`src/rtl/tmds_pkg.sv`:
```
// TMDS link controller shared definitions:
// control symbols, FSM state encoding and test pattern.
package tmds_pkg;

  localparam logic [9:0] CTRL_00 = 10'b1101010100;
  localparam logic [9:0] CTRL_01 = 10'b0010101011;
  localparam logic [9:0] CTRL_10 = 10'b0101010100;
  localparam logic [9:0] CTRL_11 = 10'b1010101011;

  localparam logic [9:0] PATTERN_CLK = 10'b0000011111;

  typedef enum logic [1:0] {
    WAIT_LOCK  = 2'd0,
    RESET_HOLD = 2'd1,
    SETTLE     = 2'd2,
    RUN        = 2'd3
  } state_t;

endpackage

```
`src/rtl/tmds_link_ctrl_sync.sv`:
```
// Two-flop synchronizer for asynchronous level inputs,
// synchronous active-high reset clears both stages.
module sync_2ff #(
  parameter int unsigned WIDTH = 1
) (
  input  logic             clk,
  input  logic             rst,
  input  logic [WIDTH-1:0] d,
  output logic [WIDTH-1:0] q
);

  logic [WIDTH-1:0] meta;

  always_ff @(posedge clk) begin
    if (rst) begin
      meta <= '0;
      q    <= '0;
    end else begin
      meta <= d;
      q    <= meta;
    end
  end

endmodule

```
`src/rtl/tmds_link_ctrl.sv`:
```
// TMDS link bring-up: lock sync, OSERDES reset, preamble, run.
// Optional TMDS_LINK_CTRL_PATTERN_EN adds i_pattern clock pattern.
module tmds_link_ctrl
  import tmds_pkg::*;
#(
  parameter int unsigned RST_CYCLES    = 8,
  parameter int unsigned SETTLE_CYCLES = 1024
) (
  input  logic       i_clk,
  input  logic       i_rst,
  input  logic       i_pll_locked,
`ifdef TMDS_LINK_CTRL_PATTERN_EN
  input  logic       i_pattern,
`endif
  input  logic [9:0] i_tmds_ch0,
  input  logic [9:0] i_tmds_ch1,
  input  logic [9:0] i_tmds_ch2,
  output logic [9:0] o_tmds_ch0,
  output logic [9:0] o_tmds_ch1,
  output logic [9:0] o_tmds_ch2,
  output logic       o_rst_oserdes,
  output logic       o_ready,
  output logic [1:0] o_state
);

  if (RST_CYCLES == 0 || SETTLE_CYCLES == 0) begin : g_bad_cfg
    $error("RST_CYCLES and SETTLE_CYCLES must be nonzero");
  end

  localparam logic [15:0] RST_LAST    = 16'(RST_CYCLES - 1);
  localparam logic [15:0] SETTLE_LAST = 16'(SETTLE_CYCLES - 1);

  logic        lock_s;
  state_t      state_q, state_d;
  logic [15:0] cnt_q, cnt_d;
  logic [9:0]  sel0, sel1, sel2;
  logic        run_d;

  sync_2ff #(.WIDTH(1)) u_lock_sync (
    .clk (i_clk),
    .rst (i_rst),
    .d   (i_pll_locked),
    .q   (lock_s)
  );

  // Counter restarts on every state entry so it never wraps
  always_comb begin
    state_d = state_q;
    cnt_d   = cnt_q + 16'd1;
    unique case (state_q)
      WAIT_LOCK: begin
        cnt_d = '0;
        if (lock_s) state_d = RESET_HOLD;
      end
      RESET_HOLD: begin
        if (cnt_q == RST_LAST) begin
          state_d = SETTLE;
          cnt_d   = '0;
        end
      end
      SETTLE: begin
        if (cnt_q == SETTLE_LAST) begin
          state_d = RUN;
          cnt_d   = '0;
        end
      end
      RUN: cnt_d = '0;
      default: begin
        state_d = WAIT_LOCK;
        cnt_d   = '0;
      end
    endcase
    if (!lock_s) begin
      state_d = WAIT_LOCK;
      cnt_d   = '0;
    end
  end

  assign run_d = (state_d == RUN);

`ifdef TMDS_LINK_CTRL_PATTERN_EN
  assign sel0 = i_pattern ? PATTERN_CLK : i_tmds_ch0;
  assign sel1 = i_pattern ? PATTERN_CLK : i_tmds_ch1;
  assign sel2 = i_pattern ? PATTERN_CLK : i_tmds_ch2;
`else
  assign sel0 = i_tmds_ch0;
  assign sel1 = i_tmds_ch1;
  assign sel2 = i_tmds_ch2;
`endif

  // Outputs register the next state so they line up with state_q
  always_ff @(posedge i_clk) begin
    if (i_rst) begin
      state_q       <= WAIT_LOCK;
      cnt_q         <= '0;
      o_rst_oserdes <= 1'b1;
      o_ready       <= 1'b0;
      o_tmds_ch0    <= CTRL_00;
      o_tmds_ch1    <= CTRL_00;
      o_tmds_ch2    <= CTRL_00;
    end else begin
      state_q       <= state_d;
      cnt_q         <= cnt_d;
      o_rst_oserdes <= (state_d == WAIT_LOCK) ||
                       (state_d == RESET_HOLD);
      o_ready       <= run_d;
      o_tmds_ch0    <= run_d ? sel0 : CTRL_00;
      o_tmds_ch1    <= run_d ? sel1 : CTRL_00;
      o_tmds_ch2    <= run_d ? sel2 : CTRL_00;
    end
  end

  assign o_state = state_q;

endmodule

```
`config.mk`:
```
export PLATFORM = ihp-sg13g2
export DESIGN_NAME = tmds_link_ctrl
export DESIGN_NICKNAME = d
export VERILOG_FILES = /design/src/rtl/tmds_pkg.sv /design/src/rtl/tmds_link_ctrl_sync.sv /design/src/rtl/tmds_link_ctrl.sv
export SDC_FILE = /design/constraint.sdc
export NUM_CORES = 1
export LEC_CHECK = 0
export BUFFER_PORTS_ARGS = -buffer_cell sg13g2_buf_2
export CAP_MARGIN = 20
export CORE_MARGIN = 24
export CORE_UTILIZATION = 36
export CTS_BUF_LIST = sg13g2_buf_16
export CTS_CLUSTER_DIAMETER = 80
export DETAILED_ROUTE_END_ITERATION = 8
export SKIP_CTS_REPAIR_TIMING = 1
export SYNTH_ARGS = -nofsm -noshare
export SYNTH_HDL_FRONTEND = slang
export SYNTH_SLANG_ARGS = --single-unit
```
`constraint.sdc`:
```
create_clock -name i_clk -period 1.2 [get_ports i_clk]
set_input_delay 0.06 -clock i_clk [delete_from_list [all_inputs] [get_ports i_clk]]
set_output_delay 0.06 -clock i_clk [all_outputs]
set_load 0.02 [all_outputs]
```
### Yosys cells after proc, flatten, opt, wreduce, memory -nomap -nowiden

Index checks and enable logic that the tools add are counted.

| word-level totals | value |
|---|---|
| flip-flop bits (word level) | 52 |
| bits in latches | 0 |
| bits in writable memories | 0 |
| ROM bits | 0 |
| output and inout bits | 34 |
| memories kept | 0 |

| operators by class | value |
|---|---|
| add/subtract/negate cells | 1 |
| $mul | 0 |
| divide/modulo/power cells | 0 |
| order comparisons | 0 |
| equal/unequal tests | 7 |
| shifts and indexed selects | 0 |
| multiplexer cells | 7 |
| bitwise logic cells | 2 |
| reduce and logical (&&, ||, !) cells | 6 |

Operator list:

| kind | count |
|---|---|
| case mux 16 bit (3 select lines) | 1 |
| 2-to-1 mux 16 bit | 2 |
| adder 16 x 1 -> 16 bit (second input constant) | 1 |
| equality test 16 x 10 -> 1 bit (second input constant) | 1 |
| equality test 16 x 3 -> 1 bit (second input constant) | 1 |
| equality test 2 bit (second input constant) | 3 |
| 2-to-1 mux 2 bit | 3 |
| case mux 2 bit (3 select lines) | 1 |
| OR reduction 2 bit | 3 |
| equality test 2 x 1 -> 1 bit (second input constant) | 2 |
| logical NOT 2 bit | 2 |
| inverter 1 bit | 2 |
| logical OR 1 bit | 1 |

### Logic depth before layout (Yosys ltp)

| logic depth | value |
|---|---|
| word-level depth | 7 |
| gate-level depth with buffers | 6 |
| depth with buffers taken out | 4 |

### Cells and area by module

From an unflattened synthesis, not the netlist that was laid out.

| unflattened totals | value |
|---|---|
| cell total of the unflattened synthesis | 176 |
| area total of the unflattened synthesis | 3777.5 µm² |

Modules (own cells, without submodules):

| module | times used | cells an instance | area an instance (µm²) | seq. area each (µm²) |
|---|---|---|---|---|
| tmds_link_ctrl | 1 | 171 | 3654.2 | 2449.4 |
| sync_2ff | 1 | 5 | 123.4 | 98.0 |

### Least setup slack after synthesis

OpenSTA, ideal clock, no wires.

| timing | value |
|---|---|
| path kind | register -> register |
| from | register cnt_q[3] |
| to | register o_tmds_ch0[4] |
| setup time | 119 ps |
| data arrival time | 977 ps |
| required time | 1081 ps |
| slack | 104 ps |
| cell stages (with the launch flop) | 7 |
| path buffers | 2 |
| cell sequence | dfrbpq_1 > nand4_1 > nor3_2 > a22oi_1 > buf_4 > buf_8 > or2_1 |

| between the ends | value |
|---|---|
| word-level cells in the longest chain between the ends | 7 |
| elaborated cells between the ends (all ways) | 9 |

Ends and longest elaborated chain:

| item | line | text |
|---|---|---|
| start, declared | tmds_link_ctrl.sv:35 | `logic [15:0] cnt_q, cnt_d;` |
| start signal, assigned | tmds_link_ctrl.sv:103 | `cnt_q <= cnt_d;` |
| equality test 16 x 10 -> 1 bit or equality test 16 x 3 -> 1 bit (tied branches) | tmds_link_ctrl.sv:62, tmds_link_ctrl.sv:56 |  |
| 2-to-1 mux 2 bit (on tied branches) | tmds_link_ctrl.sv:62, tmds_link_ctrl.sv:56 |  |
| case mux 2 bit (3 select lines) * | tmds_link_ctrl.sv:50 | `unique case (state_q)` |
| 2-to-1 mux 2 bit * | tmds_link_ctrl.sv:73 | `if (!lock_s) begin` |
| equality test 2 bit * | tmds_link_ctrl.sv:79 | `assign run_d = (state_d == RUN);` |
| inverter 1 bit (no line) * | - |  |
| OR reduction 2 bit (no line) * | - |  |
| end signal, assigned | tmds_link_ctrl.sv:107 | `o_tmds_ch0 <= run_d ? sel0 : CTRL_00;` |
| end, declared | tmds_link_ctrl.sv:18 | `output logic [9:0] o_tmds_ch0,` |

Mark *: on every way between the ends. The rest lies on a longest branch, timed or not.
A chain may end at the register's enable or synchronous reset.

### Worst setup path after layout

| timing | value |
|---|---|
| from | register cnt_q[11] |
| to | register o_tmds_ch2[7] |

| between the ends | value |
|---|---|
| word-level cells in the longest chain between the ends | 7 |
| elaborated cells between the ends (all ways) | 9 |

Ends and longest elaborated chain:

| item | line | text |
|---|---|---|
| equality test 16 x 10 -> 1 bit or equality test 16 x 3 -> 1 bit (tied branches) | tmds_link_ctrl.sv:62, tmds_link_ctrl.sv:56 |  |
| 2-to-1 mux 2 bit (on tied branches) | tmds_link_ctrl.sv:62, tmds_link_ctrl.sv:56 |  |
| case mux 2 bit (3 select lines) * | tmds_link_ctrl.sv:50 |  |
| 2-to-1 mux 2 bit * | tmds_link_ctrl.sv:73 |  |
| equality test 2 bit * | tmds_link_ctrl.sv:79 |  |
| inverter 1 bit (no line) * | - |  |
| OR reduction 2 bit (no line) * | - |  |
| end signal, assigned | tmds_link_ctrl.sv:109 | `o_tmds_ch2 <= run_d ? sel2 : CTRL_00;` |
| end, declared | tmds_link_ctrl.sv:20 | `output logic [9:0] o_tmds_ch2,` |

Marks and branches as above.

==> key figures <==
Run status
  • Status: complete, no violations

Clock network
  • Clk root buf: buf_16
  • Clock Tree Buf Depth: 2
  • Skew-Pair Late Insertion Delay: 160 ps
  • CTS tree: built
  • CTS Buf Count: 9
  • H-tree levels: 3
  • Clk pin slew, worst setup/hold paths: 20 ps
  • TritonCTS Sinks: 52

Hold path
  • Hold Path Cell Cnt: 2
  • Type of the tightest min-delay check: input port to flip-flop

Layout
  • Number of diodes: 0
  • Fillers: 558
  • Area grow syn2layout: 39.5%
  • NumNets Final: 351
  • Design area: 0.00526 sq mm
  • Proportion of layout cells with a drive suffix above 1: 25.9%

Placed design
  • Dpl hpwl: 5.51 mm
  • Global placer's final weighted congestion: 0.548
  • Cell area after placement: 0.00479 sq mm
  • Port Buffers: 66

STA
  • Max_slew headroom: 89.2%
  • Final number of setup-violating endpoints: 0
  • Worst Tran Pin Value: 272 ps
  • Max-fanout violation count: 0
  • Endpoints failing hold: 0
  • Period utilization: 95.8%
  • Fin. max-slew vios: 0
  • WHS: 36.2 ps
  • Max Fclk: 870 MHz
  • Final worst path period need: 1150 ps
  • Setup TNS: 0 ps
  • Fin Clk Skew: 3.62 ps

Synthesis
  • Seq/Total Area, Yosys: 67.6%
  • Most frequent cell after synthesis: dfrbpq_1
  • Most frequent cells after synthesis: dfrbpq_1 (52), or2_1 (19), nor2b_1 (18)
  • #FFs+latches synth: 52
  • Leading area contributor after synthesis: dfrbpq_1
  • Area contributors post-synth: dfrbpq_1 (68%), or2_1 (4.6%), nor2b_1 (4.3%)
  • Synth Cell Area: 0.00377 sq mm
  • Unique cell type count in the Yosys netlist: 26
  • Most used DFF post-synth: dfrbpq_1
  • Syn avg cell area: 21.5 sq um
  • Top-area cell type share of the netlist area: 67.6%
  • Cells after synthesis: 175
  • Syn. warnings: 1

Floorplan
  • Tap Cells: 0
  • Site Rows: 26
  • Initial core utilization: 37.5%
  • CORE AREA: 0.0100 sq mm
  • Die Height: 150 microns
  • Die footprint: 0.0226 sq mm
  • Die Wd: 150 microns
  • Io pins: 67

Setup path
  • Type of origin of the critical path: flip-flop
  • Buf/Inv on CP: 2
  • Worst Path Arrival: 1180 ps
  • CP max-delay cell: or4_1
  • Critical path required time: 1230 ps
  • Stages on the worst setup path: 6
  • Critical path, cell by cell: or4_1, nor4_2, a22oi_1, buf_4, buf_1, nor2b_1
  • Critical path capture point type: flip-flop
  • Crit-path max FO: 7
  • Depth of the worst register-to-register path: 6
  • CP delay by family, top: simple AND/OR/NAND/NOR gates
  • Kind of critical path: flip-flop to flip-flop
  • CP max stage delay: 260 ps

Routing
  • Drt total wl: 6.82 mm
  • TritonRoute pass-1 iters: 4
  • Highest metal used: Metal4
  • DRT antenna net count: 0
  • Via/cell ratio: 4.69
  • Metal4 routed WL: 68 microns
  • Metal3 WL: 3.33 mm
  • Routed via count: 1501
  • Metal2 Wirelength: 3.42 mm
  • DR WL/cell: 21.3 microns
  • First DRT Iteration DRCs: 66
  • DRC Markers: 0

GRT
  • All-Layer GR Usage: 4.17%
  • Number of global-route vias before repair: 1547
  • Largest net degree at the start of global routing: 9
  • Grt ovf: 0
  • Initial antenna violation count: 0
  • First-pass GRT wire length: 9.99 mm

Run
  • Max cap viols: 0

Power
  • Leakage power: 330 nW
  • Power Density: 748 mW/mm^2
  • Peak VDD IR: 8700 uV
[cells in the final DEF (no fill, tap or decap)]
cell type	instances
or2_1	19
a22oi_1	1
xnor2_1	9
buf_2	70
nand3b_1	1
or4_1	1
mux2_1	1
nor2b_1	18
nand2_1	6
nor4_1	5
nand3_1	5
dfrbpq_2	1
buf_1	17
buf_4	1
and3_1	1
o21ai_1	5
tiehi	52
dfrbpq_1	51
nor3_1	4
nand4_1	4
xor2_1	4
a21oi_1	3
buf_16	9
nor2_1	15
nor4_2	1
and4_1	2
inv_1	11
nor3_2	1
or3_1	2
[final timing paths]
check,from,end,slack [ps]
worst max register to register,cnt_q[11]$_SDFF_PP0_,o_tmds_ch2[7]$_SDFF_PP0_,50
worst max-delay path,cnt_q[11]$_SDFF_PP0_,o_tmds_ch2[7]$_SDFF_PP0_,50
worst min register to register,u_lock_sync.meta$_SDFF_PP0_,u_lock_sync.q$_SDFF_PP0_,260
worst min-delay path,i_rst,u_lock_sync.meta$_SDFF_PP0_,40
[per-layer routing]
layer   global-route usage (%)  vias to the layer above
Metal1                       -                      853
Metal2                    9.82                      632
Metal3                    7.16                       16
Metal4                       0                        0
Metal5                       0                        -
[cell type report]
cell class | instances | area [sq um] | area share (%)
inverters | 7 | 38.1 | 0.725
clock buffers | 9 | 408 | 7.76
flip-flops and latches | 52 | 2550 | 48.5
multi-input cells | 108 | 1090 | 20.7
tie cells | 52 | 377 | 7.18
clock inverters | 4 | 21.8 | 0.414
repair buffers | 88 | 773 | 14.7
[per-stage QoR]
stage,utilization (%),std cells,total power [mW],setup WS [ps]
finish,52.3,320,3.93,50.1
global route,52.3,320,4.04,-6.91
CTS,51.9,317,3.97,21.7
detailed placement,47.7,304,2.36,29.9
global placement,47.7,304,2.36,72.9
floorplan,-,226,2.33,104
[state kept, by name (all words and copies together), names as in the netlist]
name,cells
cnt_q,16
o_tmds_ch0,10
o_tmds_ch1,10
o_tmds_ch2,10
o_state,2
o_ready,1
o_rst_oserdes,1
u_lock_sync.meta,1
u_lock_sync.q,1
[cells by family after synthesis]
family                    count (synthesis)  synth area share (%)
and+or+nand+nor                          85                  20.9
muxes                                     1                 0.481
DFF                                      52                  67.6
buffers and inverters                    14                  3.61
other                                     1                 0.192
xor gates and xnor gates                 13                  5.00
AOI/OAI and AO/OA                         9                  2.21
[report_power, final]
group / switching [mW] / internal (mW)
Clock: 0.488 / 1.10
Sequential: 0.00119 / 2.28
Combinational: 0.0305 / 0.0400
Total: 0.519 / 3.41
Note: power is estimated with default switching activity, not from simulation.
